## config.mk

```make
export PLATFORM = asap7
export DESIGN_NAME = mips_pipe_hazard_ctrl_flat
export DESIGN_NICKNAME = d
export VERILOG_FILES = /design/src/rtl/mips_pipe_hazard_ctrl_if.sv /design/src/rtl/mips_pipe_hazard_ctrl.sv /design/src/flat_wrapper.sv
export SDC_FILE = /design/constraint.sdc
export NUM_CORES = 1
export LEC_CHECK = 0
export BUFFER_PORTS_ARGS = -buffer_cell BUFx4_ASAP7_75t_R
export CAP_MARGIN = 40
export CORE_MARGIN = 0.5
export CORE_UTILIZATION = 59
export CORNER = TC
export CTS_CLUSTER_SIZE = 8
export DETAILED_ROUTE_END_ITERATION = 8
export PLACE_DENSITY = 0.84
export SKIP_CTS_REPAIR_TIMING = 1
export SYNTH_ARGS = -nofsm -noshare
export SYNTH_HDL_FRONTEND = slang
export SYNTH_SLANG_ARGS = --single-unit
export TNS_END_PERCENT = 1
```

## constraint.sdc

```tcl
# times in ps, capacitances in fF
create_clock -name clk -period 800 [get_ports clk]
set_input_delay 160 -clock clk [delete_from_list [all_inputs] [get_ports clk]]
set_output_delay 160 -clock clk [all_outputs]
set_load 0.5 [all_outputs]
```

## src/rtl/mips_pipe_hazard_ctrl_if.sv

```systemverilog
// ID-stage hazard interface: decode-side request fields plus stall/flush/forward controls.
interface mips_pipe_hazard_ctrl_if #(
    parameter int unsigned NREG  = 32,
    parameter int unsigned DEPTH = 3
);
    localparam int unsigned RW = $clog2(NREG);
    localparam int unsigned FW = $clog2(DEPTH + 1);

    logic          id_valid_i;
    logic [RW-1:0] id_rs_i;
    logic [RW-1:0] id_rt_i;
    logic          id_use_rs_i;
    logic          id_use_rt_i;
    logic [RW-1:0] id_rd_i;
    logic          id_wr_i;
    logic          id_load_i;
    logic          ex_hold_i;
    logic          redirect_i;

    logic             stall_o;
    logic             bubble_o;
    logic             flush_id_o;
    logic [FW-1:0]    fwd_a_o;
    logic [FW-1:0]    fwd_b_o;
    logic [DEPTH-1:0] stage_valid_o;

    modport master (
        output id_valid_i, id_rs_i, id_rt_i, id_use_rs_i, id_use_rt_i,
               id_rd_i, id_wr_i, id_load_i, ex_hold_i, redirect_i,
        input  stall_o, bubble_o, flush_id_o, fwd_a_o, fwd_b_o, stage_valid_o
    );

    modport slave (
        input  id_valid_i, id_rs_i, id_rt_i, id_use_rs_i, id_use_rt_i,
               id_rd_i, id_wr_i, id_load_i, ex_hold_i, redirect_i,
        output stall_o, bubble_o, flush_id_o, fwd_a_o, fwd_b_o, stage_valid_o
    );
endinterface

```

## src/rtl/mips_pipe_hazard_ctrl.sv

```systemverilog
// Hazard/forwarding controller for the MIPS32 in-order pipeline with DEPTH tracked stages after ID.
// Stage k (1=EX .. DEPTH=WB) is held in stage_q[k-1].
module mips_pipe_hazard_ctrl #(
    parameter int unsigned DEPTH      = 3,
    parameter int unsigned NREG       = 32,
    parameter int unsigned LOAD_READY = 2,
    parameter int unsigned WB_BYPASS  = 1
) (
    input logic                         clk,
    input logic                         reset,
    mips_pipe_hazard_ctrl_if.slave      hz
);
    localparam int unsigned RW = $clog2(NREG);
    localparam int unsigned FW = $clog2(DEPTH + 1);

    typedef struct packed {
        logic          valid;
        logic [RW-1:0] dest;
        logic          wr;
        logic          load;
    } entry_t;

    entry_t stage_q [DEPTH];
    entry_t stage_d [DEPTH];

    logic [FW-1:0]    fwd_a_c;
    logic [FW-1:0]    fwd_b_c;
    logic             hazard_c;
    logic             stall_c;
    logic             bubble_c;
    logic             flush_c;
    logic [DEPTH-1:0] valid_c;
    entry_t           id_entry_c;

    // A stage can supply register r; the WB stage only when it is a bypass source.
    function automatic logic match(input entry_t e, input int unsigned k, input logic [RW-1:0] r);
        return e.valid && e.wr && (e.dest == r) && (r != '0) &&
               ((k < DEPTH) || (WB_BYPASS != 0));
    endfunction

    // Forward selects (youngest matching stage wins) and load-use / hold detection.
    always_comb begin
        fwd_a_c  = '0;
        fwd_b_c  = '0;
        hazard_c = 1'b0;
        for (int unsigned k = DEPTH; k >= 1; k--) begin
            if (hz.id_valid_i && hz.id_use_rs_i && match(stage_q[k-1], k, hz.id_rs_i))
                fwd_a_c = FW'(k);
            if (hz.id_valid_i && hz.id_use_rt_i && match(stage_q[k-1], k, hz.id_rt_i))
                fwd_b_c = FW'(k);
        end
        for (int unsigned k = 1; k <= DEPTH; k++) begin
            if (hz.id_valid_i &&
                ((stage_q[k-1].load && (k < LOAD_READY)) || ((k == 1) && hz.ex_hold_i)) &&
                ((hz.id_use_rs_i && match(stage_q[k-1], k, hz.id_rs_i)) ||
                 (hz.id_use_rt_i && match(stage_q[k-1], k, hz.id_rt_i))))
                hazard_c = 1'b1;
        end
    end

    // Control priority: hold > redirect > load-use > normal advance.
    always_comb begin
        stall_c    = 1'b0;
        bubble_c   = 1'b0;
        flush_c    = 1'b0;
        stage_d    = stage_q;
        id_entry_c = '0;
        if (hz.id_valid_i) begin
            id_entry_c.valid = 1'b1;
            id_entry_c.dest  = hz.id_rd_i;
            id_entry_c.wr    = hz.id_wr_i;
            id_entry_c.load  = hz.id_load_i;
        end
        if (hz.ex_hold_i) begin
            stall_c    = 1'b1;
            stage_d[1] = '0;
            for (int unsigned i = 2; i < DEPTH; i++) stage_d[i] = stage_q[i-1];
        end else if (hz.redirect_i || hazard_c) begin
            flush_c    = hz.redirect_i;
            stall_c    = !hz.redirect_i;
            bubble_c   = 1'b1;
            stage_d[0] = '0;
            for (int unsigned i = 1; i < DEPTH; i++) stage_d[i] = stage_q[i-1];
        end else begin
            stage_d[0] = id_entry_c;
            for (int unsigned i = 1; i < DEPTH; i++) stage_d[i] = stage_q[i-1];
        end
    end

    always_comb begin
        valid_c = '0;
        for (int unsigned i = 0; i < DEPTH; i++) valid_c[i] = stage_q[i].valid;
    end

    always_ff @(posedge clk or posedge reset) begin
        if (reset) begin
            for (int unsigned i = 0; i < DEPTH; i++) stage_q[i] <= '0;
        end else begin
            for (int unsigned i = 0; i < DEPTH; i++) stage_q[i] <= stage_d[i];
        end
    end

    // Outputs forced low while reset is asserted, independent of the ID inputs.
    assign hz.stall_o       = stall_c  & ~reset;
    assign hz.bubble_o      = bubble_c & ~reset;
    assign hz.flush_id_o    = flush_c  & ~reset;
    assign hz.fwd_a_o       = reset ? '0 : fwd_a_c;
    assign hz.fwd_b_o       = reset ? '0 : fwd_b_c;
    assign hz.stage_valid_o = reset ? '0 : valid_c;
endmodule

```

## src/flat_wrapper.sv

```systemverilog
// flat-port wrapper written by rule: the top's interface ports become plain ports
module mips_pipe_hazard_ctrl_flat 
#(
    parameter int unsigned DEPTH      = 3,
    parameter int unsigned NREG       = 32,
    parameter int unsigned LOAD_READY = 2,
    parameter int unsigned WB_BYPASS  = 1
)
  (clk, reset, hz_id_valid_i, hz_id_rs_i, hz_id_rt_i, hz_id_use_rs_i, hz_id_use_rt_i, hz_id_rd_i, hz_id_wr_i, hz_id_load_i, hz_ex_hold_i, hz_redirect_i, hz_stall_o, hz_bubble_o, hz_flush_id_o, hz_fwd_a_o, hz_fwd_b_o, hz_stage_valid_o);
  mips_pipe_hazard_ctrl_if #(.NREG(NREG), .DEPTH(DEPTH)) hz_i ();
  input logic clk;
  input logic reset;
  input wire logic [$bits(hz_i.id_valid_i)-1:0] hz_id_valid_i;
  input wire logic [$bits(hz_i.id_rs_i)-1:0] hz_id_rs_i;
  input wire logic [$bits(hz_i.id_rt_i)-1:0] hz_id_rt_i;
  input wire logic [$bits(hz_i.id_use_rs_i)-1:0] hz_id_use_rs_i;
  input wire logic [$bits(hz_i.id_use_rt_i)-1:0] hz_id_use_rt_i;
  input wire logic [$bits(hz_i.id_rd_i)-1:0] hz_id_rd_i;
  input wire logic [$bits(hz_i.id_wr_i)-1:0] hz_id_wr_i;
  input wire logic [$bits(hz_i.id_load_i)-1:0] hz_id_load_i;
  input wire logic [$bits(hz_i.ex_hold_i)-1:0] hz_ex_hold_i;
  input wire logic [$bits(hz_i.redirect_i)-1:0] hz_redirect_i;
  output wire logic [$bits(hz_i.stall_o)-1:0] hz_stall_o;
  output wire logic [$bits(hz_i.bubble_o)-1:0] hz_bubble_o;
  output wire logic [$bits(hz_i.flush_id_o)-1:0] hz_flush_id_o;
  output wire logic [$bits(hz_i.fwd_a_o)-1:0] hz_fwd_a_o;
  output wire logic [$bits(hz_i.fwd_b_o)-1:0] hz_fwd_b_o;
  output wire logic [$bits(hz_i.stage_valid_o)-1:0] hz_stage_valid_o;
  assign hz_i.id_valid_i = hz_id_valid_i;
  assign hz_i.id_rs_i = hz_id_rs_i;
  assign hz_i.id_rt_i = hz_id_rt_i;
  assign hz_i.id_use_rs_i = hz_id_use_rs_i;
  assign hz_i.id_use_rt_i = hz_id_use_rt_i;
  assign hz_i.id_rd_i = hz_id_rd_i;
  assign hz_i.id_wr_i = hz_id_wr_i;
  assign hz_i.id_load_i = hz_id_load_i;
  assign hz_i.ex_hold_i = hz_ex_hold_i;
  assign hz_i.redirect_i = hz_redirect_i;
  assign hz_stall_o = hz_i.stall_o;
  assign hz_bubble_o = hz_i.bubble_o;
  assign hz_flush_id_o = hz_i.flush_id_o;
  assign hz_fwd_a_o = hz_i.fwd_a_o;
  assign hz_fwd_b_o = hz_i.fwd_b_o;
  assign hz_stage_valid_o = hz_i.stage_valid_o;
  mips_pipe_hazard_ctrl #(.DEPTH(DEPTH), .NREG(NREG), .LOAD_READY(LOAD_READY), .WB_BYPASS(WB_BYPASS)) u_core (.clk(clk), .reset(reset), .hz(hz_i));
endmodule
```

==> results of run 1 <==
-- final cells by class --
class / count / area share (%)
Clock buffer: 3 / 0.853
Tap cell: 42 / 4.78
Sequential cell: 22 / 32.5
Timing Repair Buffer: 33 / 13.1
Inverter: 20 / 3.41
Multi-Input combinational cell: 85 / 41.5
Tie cell: 22 / 3.75
-- cell usage in the layout, fill, tap and decap left out --
cell	count
OA211x2	1
AND5x1	4
DFFASRHQNx1	22
AO22x1	2
BUFx2	3
XOR2x2	15
BUFx4	33
OA21x2	1
XNOR2x1	8
OR5x1	5
AO21x1	1
AO21x2	1
AOI21x1	1
NOR2x1	12
TIEHIx1	22
AND4x1	3
OR4x1	4
NAND2x1	5
OR2x2	2
AND2x2	2
INVx1	20
AO32x1	7
NOR3x1	1
AND3x1	2
XNOR2x2	7
AOI211x1	1
-- kinds of logic after synthesis --
logic type	synth area share (%)
AOI/OAI and AO/OA	8.87
and+or+nand+nor	19.6
DFF	41.6
buffers and inverters	5.09
other	0.218
xor gates and xnor gates	24.6
-- power by group through the flow --
stage	registers, mW	logic (mW)	clock network (mW)
CTS	0.0234	0.0154	0.0129
global route	0.0235	0.0162	0.0137
finish	0.0234	0.0155	0.0129
floorplan	0.0238	0.00970	0
global placement	0.0242	0.0150	0
detailed placement	0.0242	0.0154	0
-- final timing paths --
path / cells after the start / endpoint
worst max-delay path: 7 / hz_fwd_b_o[1]
worst min-delay path: 1 / u_core.stage_q[1]$_DFF_PP0_
worst max register to register: 5 / u_core.stage_q[16]$_DFFE_PP0N_
worst min register to register: 1 / u_core.stage_q[1]$_DFF_PP0_
max in group asynchronous: 2 / u_core.stage_q[4]$_DFF_PP0_
min in group asynchronous: 2 / u_core.stage_q[15]$_DFF_PP0_
-- worst max-delay path: cells and delay by family --
kind            cells  cell delay (ps)
simple gates        3              127
buf+inv             2               55
compound gates      1               38
xor+xnor            1               22
-- cell usage after synthesis --
cell and n:
AOI211x1 1, AND4x1 3, AO21x2 1, XNOR2x2 7
OR5x1 5, AO32x1 7, OR4x1 4, OA211x2 1
DFFASRHQNx1 22, AND3x1 2, XNOR2x1 8, INVx1 20
BUFx2 2, NAND2x1 5, AO21x1 1, AND5x1 4
AOI21x1 1, TIEHIx1 1, OA21x2 1, AO22x1 2
XOR2x2 15, OR2x2 2, NOR3x1 1, NOR2x1 12
AND2x2 2
-- per-layer routing --
| metal | track usage, % | wire, um |
|---|---|---|
| M4 | 2.77 | 34 |
| M3 | 25.1 | 203 |
| M2 | 23.9 | 126 |
| M6 | 0 | 0 |
| M5 | 2.30 | 5 |
| M7 | 0 | 0 |
==> run_results.csv, run 1 <==
group,metric,value,unit
timing,rsz0062_at_grt,"false",
detailed_routing,drc_errors,0,
status,run_status,"finished clean",
synthesis,synth_cells,130,
run,drv_cap,0,
synthesis,ys_warn_count,1,
synthesis,synth_area,20.0,um^2
timing,finalSetupTns,0,ps
detailed_routing,routedWlPerCell,1.63,um
critical_path,start_kind,"input pin",
place,dpl_cell_area,25.4,um^2
timing,hold_ws,51.8,ps
critical_path,worstPathCellList,"BUFx4 > XNOR2x1 > OR4x1 > OR5x1 > OR2x2 > OA211x2 > BUFx4",
detailed_routing,drt_iter0_markers,23,
power_and_ir_drop,seqPwrFrac,45.3,%
synthesis,synth_top_area_cell,"DFFASRHQNx1",
timing,slew_headroom,31.0,%
power_and_ir_drop,p_int,0.0342,mW
power_and_ir_drop,powerDensity,2020,nW/um^2
final_layout,stdcell_count,227,
cts,path_clk_slew,34,ps
detailed_routing,num_vias,1378,
critical_path,crit_path_top_delay_cell,"OR5x1",
detailed_routing,drt-total-wl,369,um
timing,finalCriticalPeriod,562,ps
final_layout,largest_reg_flops,22,
power_and_ir_drop,p_sw,0.0175,mW
critical_path,crit_path_frequent_cell,"BUFx4",
final_layout,reg_top3,"u_core.stage_q: 22 flops",
global_routing,grt_pass1_wl,620,um
floorplanning,num_rows,21,
critical_path,end_kind,"output port",
power_and_ir_drop,p_comb_share,29.9,%
cts,cts_made_buffers,3,
final_layout,drive_above_1_share,35.1,%
place,dpl.hpwl,308,um
critical_path,worstSetupPathType,"input pin to output port",
synthesis,synth-seq-cells,22,
cts,clock_sinks,22,
final_layout,top_register,"u_core.stage_q",
critical_path,crit_fanout,4,
timing,drv_slew,0,
synthesis,syn_area_per_cell,0.154,um^2
critical_path,r2r_slack,503,ps
critical_path,required,640,ps
synthesis,yosysTopAreaCellShare,41.6,%
cts,clockBufferDepth,2,
global_routing,grt_usage,11.1,%
critical_path,cpPeakStageDelay,57,ps
final_layout,num-fill-cells,194,
floorplanning,initial_utilization,61.2,%
final_layout,regArea,8.34,um^2
timing,hold_viol,0,
place,gp_congestion,0.513,
floorplanning,coreArea,32.8,um^2
power_and_ir_drop,power.share.clock,24.8,%
place,portBuffers,33,
power_and_ir_drop,power,0.0518,mW
power_and_ir_drop,leakage,17.0,nW
global_routing,grt_start_max_net_pins,29,
final_layout,antenna_cells,0,
final_layout,multiInputGateArea,10.6,um^2
detailed_routing,ant_nets,0,
cts,cts_tree,"built",
hold_path,min_from,"u_core.stage_q[9]$_DFF_PP0_",
detailed_routing,avgViaCountPerCell,6.07,
timing,setup_viol,0,
place,pre_cts_ws,239,ps
timing,tightest_slew,221,ps
cts,htreeDepth,1,
place,place_inst,224,
global_routing,grt_pass1_vias,1370,
detailed_routing,firstDrtPassIters,3,
final_layout,layout.nets,211,
floorplanning,io_pins,34,
final_layout,final_core_utilization,78.2,%
global_routing,gr-total-overflow,0,
critical_path,startpoint,"hz_id_rt_i[3]",
power_and_ir_drop,switching_share,33.8,%
power_and_ir_drop,vdd_ir_drop_max,1260,uV
critical_path,r2r-start,"u_core.stage_q[19]$_DFFE_PP0N_",
cts,cts_root_buffer,"BUFx2",
floorplanning,dieArea,46.6,um^2
timing,fin_ws,238,ps
critical_path,arrival,402,ps
synthesis,synth_cell_types,25,
floorplanning,die_w,6.83,um
synthesis,yosysSeqAreaShare,41.6,%
synthesis,synth.area.top_cells,"DFFASRHQNx1, XOR2x2, XNOR2x1, XNOR2x2, NOR2x1",
cts,worstSkewPairLatency,46,ps
timing,fmax,1780,MHz
hold_path,hp-class,"flip-flop to flip-flop",
timing,period_share,70.2,%
timing,skew,4.03,ps
floorplanning,die_y,6.83,um
final_layout,post-route-cell-area,25.6,um^2
final_layout,syn2layout_area_growth,27.9,%
Power figures use the tool's default switching activity.
==> run 2: changes to the inputs <==
Settings changed: CORE_UTILIZATION 59 to 55, PLACE_DENSITY 0.84 to 0.79.
Clock period 800 ps to 560 ps, I/O delays scaled along.
==> run 2 against run 1 <==
  * Via count is 0.65% higher
  * Sequential share of layout area down 0.40 points
  * Die area rose by 6.2%
  * Sequential power rose by 43%
  * Non-clock buffer count up 1
  * Global-route usage shrank 1.3 points
  * Utilization is 5.3 points lower
  * Clock skew up 0.35 ps
  * Critical path depth decreased by 1
==> run_results.csv, run 2 (synthesized netlist as in run 1, its figures left out) <==
group,metric,value,unit
status,run_status,"finished clean",
timing,setup_viol,0,
floorplanning,dieArea,49.5,um^2
floorplanning,initial_utilization,56.3,%
place,gp_congestion,0.508,
power_and_ir_drop,switching_share,31.8,%
place,dpl.hpwl,306,um
final_layout,stdcell_count,231,
cts,clock_sinks,22,
timing,slew_headroom,62.4,%
detailed_routing,ant_nets,0,
detailed_routing,drt-total-wl,367,um
timing,rsz0062_at_grt,"false",
floorplanning,io_pins,34,
cts,cts_tree,"built",
global_routing,grt_use_m3,21.1,%
final_layout,reg_top3,"u_core.stage_q: 22 flops",
detailed_routing,route.m3.wl,195,um
timing,tightest_slew,120,ps
global_routing,grt_usage,9.82,%
hold_path,hp-class,"flip-flop to flip-flop",
global_routing,use_m2,21.7,%
critical_path,crit_fanout,4,
cts,path_clk_slew,36,ps
power_and_ir_drop,p_int,0.0549,mW
critical_path,crit_path_top_delay_cell,"DFFASRHQNx1",
critical_path,crit_buf_inv,1,
timing,hold_ws,52.1,ps
detailed_routing,routedWlPerCell,1.59,um
timing,period_share,83.8,%
timing,fmax,2130,MHz
run,drv_cap,0,
timing,finalCriticalPeriod,469,ps
critical_path,start_kind,"flip-flop",
cts,cts_made_buffers,3,
global_routing,grt_pass1_vias,1370,
place,portBuffers,33,
cts,htreeDepth,1,
cts,clockBufferDepth,2,
critical_path,cpPeakStageDelay,89,ps
critical_path,end_kind,"output port",
final_layout,layout_commonest_cell,"BUFx4",
detailed_routing,drt_iter0_markers,41,
floorplanning,coreArea,35.6,um^2
floorplanning,die_w,7.04,um
power_and_ir_drop,leakage,17.4,nW
timing,finalSetupTns,0,ps
detailed_routing,drc_errors,0,
detailed_routing,firstDrtPassIters,2,
detailed_routing,num_vias,1387,
final_layout,antenna_cells,0,
power_and_ir_drop,seqPwrFrac,41.5,%
critical_path,required,448,ps
floorplanning,num_rows,22,
global_routing,use_m4,2.20,%
final_layout,drive_above_1_share,35.8,%
timing,hold_viol,0,
detailed_routing,wl_m2,131,um
final_layout,top_register,"u_core.stage_q",
global_routing,grt_most_used_layer,"M2",
floorplanning,die_y,7.04,um
final_layout,layout.nets,212,
detailed_routing,avgViaCountPerCell,6.00,
global_routing,grt_start_max_net_pins,18,
critical_path,worstPathCellList,"XNOR2x1 > OR4x1 > OR5x1 > OR2x2 > OA211x2 > BUFx4",
final_layout,syn2layout_area_growth,29.5,%
power_and_ir_drop,power.share.clock,31.0,%
critical_path,arrival,357,ps
power_and_ir_drop,powerDensity,3100,nW/um^2
critical_path,worstSetupPathType,"flip-flop to output port",
power_and_ir_drop,vdd_ir_drop_max,1180,uV
power_and_ir_drop,p_sw,0.0256,mW
cts,worstSkewPairLatency,47,ps
global_routing,gr-total-overflow,0,
critical_path,cp_top_family,"simple AND/OR/NAND/NOR gates",
final_layout,largest_reg_flops,22,
timing,drv_slew,0,
place,place_inst,227,
detailed_routing,wl_m4,32,um
cts,cts_root_buffer,"BUFx2",
final_layout,final_cell_mix,"BUFx4, DFFASRHQNx1, TIEHIx1",
global_routing,grt_pass1_wl,603,um
power_and_ir_drop,p_comb_share,27.5,%
timing,skew,4.38,ps
run 2: changes by cell type in the layout (fill, tap and decap cells not counted):
cell   change
BUFx3      +1
BUFx8      +1
run 2: final cells by class:
cell class | count | area (um^2)
clock buffer | 4 | 0.394
fill | 186 | 9.65
inverter | 20 | 0.875
multi-input combinational | 85 | 10.6
sequential | 22 | 8.34
tap | 44 | 1.28
tie | 22 | 0.962
timing repair buffer | 34 | 3.46
run 2: worst paths after layout:
check	start	endpoint	slack, ps	cells past startpoint
worst max-delay path	u_core.stage_q[21]$_DFFE_PP0N_	hz_fwd_b_o[1]	91	6
worst min register to register	u_core.stage_q[9]$_DFF_PP0_	u_core.stage_q[1]$_DFF_PP0_	52	1
max in group asynchronous	reset	u_core.stage_q[20]$_DFFE_PP0N_	373	3
min in group asynchronous	reset	u_core.stage_q[3]$_DFF_PP0_	100	2
worst max register to register	u_core.stage_q[21]$_DFFE_PP0N_	u_core.stage_q[20]$_DFFE_PP0N_	265	5
worst min-delay path	u_core.stage_q[9]$_DFF_PP0_	u_core.stage_q[1]$_DFF_PP0_	52	1
run 2: per-stage QoR:
step	power (mW)	setup slack [ps]	utilization [%]	instance area, um^2
2_1_floorplan	0.0479	155	-	21.0
3_3_place_gp	0.0562	103	71.8	25.6
3_5_place_dp	0.0565	99.4	71.8	25.6
4_1_cts	0.0806	92.4	72.9	26.0
5_1_grt	0.0830	84.0	72.9	26.0
6_report	0.0805	90.5	72.9	26.0
run 2: worst register-to-register path: cells and delay by family, from the launching register on:
kind | cells | stage delay [ps]
AO/OA/AOI/OAI | 2 | 76
AND/OR/NAND/NOR | 2 | 95
XOR/XNOR | 1 | 31
flip-flops | 1 | 89
run 2: per-layer routing:
| layer | vias up | part of all wire, % |
|---|---|---|
| M1 | 520 | - |
| M2 | 758 | 36 |
| M3 | 96 | 53 |
| M4 | 13 | 8.7 |
| M5 | 0 | 2.2 |
| M6 | 0 | 0 |
| M7 | - | 0 |
run 2: power groups by stage:
stage	sequential, mW	clock (mW)	combinational (mW)
2_1_floorplan	0.0340	0	0.0139
3_3_place_gp	0.0345	0	0.0217
3_5_place_dp	0.0345	0	0.0220
4_1_cts	0.0335	0.0250	0.0220
5_1_grt	0.0336	0.0263	0.0231
6_report	0.0334	0.0249	0.0221
==> run 3: changes to the inputs <==
Settings changed: ABC_AREA set to 1, CORE_UTILIZATION 55 to 56.
Clock period 560 ps to 470 ps, I/O delays scaled along.
==> run 3 against run 2 <==
  * Clock power is 9.6% lower
  * Wire length up 4.1%
  * Highest routed layer unchanged
  * Worst hold slack improved by 0.99 ps
  * Largest cell class unchanged
==> run_results.csv, run 3 <==
group,metric,value,unit
status,run_status,"finished clean",
cts,clockBufferDepth,2,
synthesis,synth.most_common_cell,"NOR2x1",
timing,hold_viol,0,
critical_path,end_kind,"output port",
timing,tightest_slew,119,ps
critical_path,cp.depth,9,
timing,setup_viol,0,
final_layout,drive_above_1_share,37.3,%
final_layout,syn2layout_area_growth,24.2,%
timing,fin_ws,60.2,ps
floorplanning,initial_utilization,59.3,%
hold_path,min_from,"u_core.stage_q[9]$_DFF_PP0_",
synthesis,yosysTopAreaCellShare,35.2,%
synthesis,yosysSeqAreaShare,35.2,%
cts,clock_sinks,22,
cts,cts_root_buffer,"BUFx2",
synthesis,synthArstFlopShare,100,%
detailed_routing,ant_nets,0,
final_layout,top_register,"u_core.stage_q",
timing,drv_slew,0,
critical_path,cp_top_family,"simple AND/OR/NAND/NOR gates",
detailed_routing,num_vias,1452,
power_and_ir_drop,p_comb_share,35.0,%
power_and_ir_drop,vdd_ir_drop_max,1240,uV
power_and_ir_drop,power.share.clock,23.3,%
critical_path,crit_fanout,4,
floorplanning,coreArea,39.9,um^2
floorplanning,die_y,7.50,um
synthesis,synth_cell_types,29,
final_layout,antenna_cells,0,
synthesis,synth.area.top_cells,"DFFASRHQNx1, NOR2x1, XNOR2x1, XOR2x2, OAI21x1",
place,dpl.hpwl,334,um
detailed_routing,wl_m2,141,um
place,place_inst,263,
timing,slew_headroom,62.7,%
timing,hold_ws,53.1,ps
critical_path,worstPathCellList,"NOR2x2 > NAND2x1 > NOR2x1 > NAND2x2 > NOR2x2 > OAI21x1 > NOR2x1 > OA21x2 > BUFx4",
synthesis,syn_area_per_cell,0.144,um^2
floorplanning,die_w,7.50,um
critical_path,required,376,ps
detailed_routing,drt_iter0_markers,13,
cts,worstSkewPairLatency,47,ps
hold_path,min_delay_path_depth,1,
global_routing,grt_pass1_wl,659,um
power_and_ir_drop,leakage,21.0,nW
power_and_ir_drop,p_int,0.0605,mW
detailed_routing,routedWlPerCell,1.44,um
final_layout,post-route-cell-area,29.4,um^2
global_routing,gr-total-overflow,0,
floorplanning,num_rows,23,
power_and_ir_drop,power,0.0968,mW
synthesis,synth_area,23.7,um^2
timing,rsz0062_at_grt,"false",
cts,cts_made_buffers,3,
final_layout,layout_commonest_cell,"BUFx4",
timing,finalSetupTns,0,ps
critical_path,worst-r2r-cell-count,8,
global_routing,grt_pass1_vias,1489,
place,portBuffers,33,
floorplanning,dieArea,56.3,um^2
place,gp_congestion,0.500,
timing,finalCriticalPeriod,410,ps
critical_path,r2r-start,"u_core.stage_q[23]$_DFFE_PP0N_",
timing,skew,3.94,ps
place,dpl_cell_area,29.2,um^2
cts,path_clk_slew,35,ps
timing,fmax,2440,MHz
synthesis,synth_xor_area_share,17.6,%
power_and_ir_drop,powerDensity,3290,nW/um^2
place,pre_cts_ws,84.1,ps
detailed_routing,avgViaCountPerCell,5.46,
power_and_ir_drop,seqPwrFrac,41.7,%
cts,htreeDepth,1,
timing,period_share,87.2,%
detailed_routing,drc_errors,0,
synthesis,synth_ff_type,"DFFASRHQNx1",
synthesis,synth_top_area_cell,"DFFASRHQNx1",
detailed_routing,drt-total-wl,382,um
critical_path,crit_buf_inv,1,
critical_path,start_kind,"flip-flop",
final_layout,layout.nets,246,
synthesis,synthAdderAreaFrac,0,%
synthesis,synth_cells,164,
floorplanning,io_pins,34,
synthesis,synth-simple-area-share,31.1,%
final_layout,final_core_utilization,73.6,%
detailed_routing,wl_m4,21,um
final_layout,stdcell_count,266,
synthesis,synth_compound_area_share,10.2,%
critical_path,worstSetupPathType,"flip-flop to output port",
synthesis,ys_warn_count,1,
critical_path,arrival,316,ps
hold_path,hp-class,"flip-flop to flip-flop",
run,drv_cap,0,
critical_path,crit_path_top_delay_cell,"DFFASRHQNx1",
cts,cts_tree,"built",
global_routing,grt_start_max_net_pins,16,
detailed_routing,route.m3.wl,200,um
critical_path,cpPeakStageDelay,86,ps
final_layout,largest_reg_flops,22,
power_and_ir_drop,p_sw,0.0362,mW
synthesis,synth_comb_area_leader,"simple AND/OR/NAND/NOR gates",
final_layout,reg_top3,"u_core.stage_q: 22 flops",
detailed_routing,firstDrtPassIters,2,
synthesis,synth-seq-cells,22,
global_routing,grt_usage,9.38,%
final_layout,final_cell_mix,"BUFx4, NOR2x1, DFFASRHQNx1, TIEHIx1, INVx1",
power_and_ir_drop,switching_share,37.5,%
critical_path,startpoint,"u_core.stage_q[23]$_DFFE_PP0N_",
synthesis,synthTopCellsByCount,"NOR2x1, DFFASRHQNx1, INVx1",
-- run 3: cell count changes after synthesis, moves of 5 or more --
cell / previous run / this run
OAI21x1: 0 / 9
OR2x4: 0 / 6
XOR2x2: 15 / 9
AND3x1: 2 / 9
AO32x1: 7 / 0
NOR2x2: 0 / 6
OR5x1: 5 / 0
NOR2x1: 12 / 24
-- run 3: final cells by class --
cell class	count	area, um^2
Multi-Input combinational cell	115	13.9
Sequential cell	22	8.34
Inverter	24	1.15
Tap cell	46	1.34
Fill cell	220	10.5
Clock buffer	3	0.219
Tie cell	22	0.962
Timing Repair Buffer	34	3.46
-- run 3: kinds of logic after synthesis --
kind of cell / Yosys count
xor gates and xnor gates: 25
and+or+nand+nor: 70
DFF: 22
AOI/OAI and AO/OA: 20
buffers and inverters: 26
other: 1
-- run 3: power groups by stage --
stage / clock network [mW] / logic, mW / registers, mW
global route: 0.0247 / 0.0354 / 0.0406
floorplan: 0 / 0.0234 / 0.0412
global placement: 0 / 0.0336 / 0.0415
detailed placement: 0 / 0.0340 / 0.0416
finish: 0.0225 / 0.0339 / 0.0403
CTS: 0.0230 / 0.0340 / 0.0404
-- run 3: path summary, 6_finish.rpt --
check	endpoint	slack, ps
max in group asynchronous	u_core.stage_q[19]$_DFFE_PP0N_	302
min reg2reg	u_core.stage_q[1]$_DFF_PP0_	53
max	hz_stall_o	60
min in group asynchronous	u_core.stage_q[1]$_DFF_PP0_	84
min	u_core.stage_q[1]$_DFF_PP0_	53
max reg2reg	u_core.stage_q[22]$_DFFE_PP0N_	200
-- run 3: per-layer routing --
metal	vias to the layer above	track usage, %	part of all wire (%)
M1	582	-	-
M2	780	21.2	37
M3	68	19.1	52
M4	22	1.92	5.5
M5	0	3.81	5.0
M6	0	0	0
M7	-	0	0
-- run 3: worst register-to-register path, delay by kind of cell, from the launching register on --
kind | cells | stage delay (ps)
flops | 1 | 86
simple gates | 6 | 117
compound gates | 2 | 49
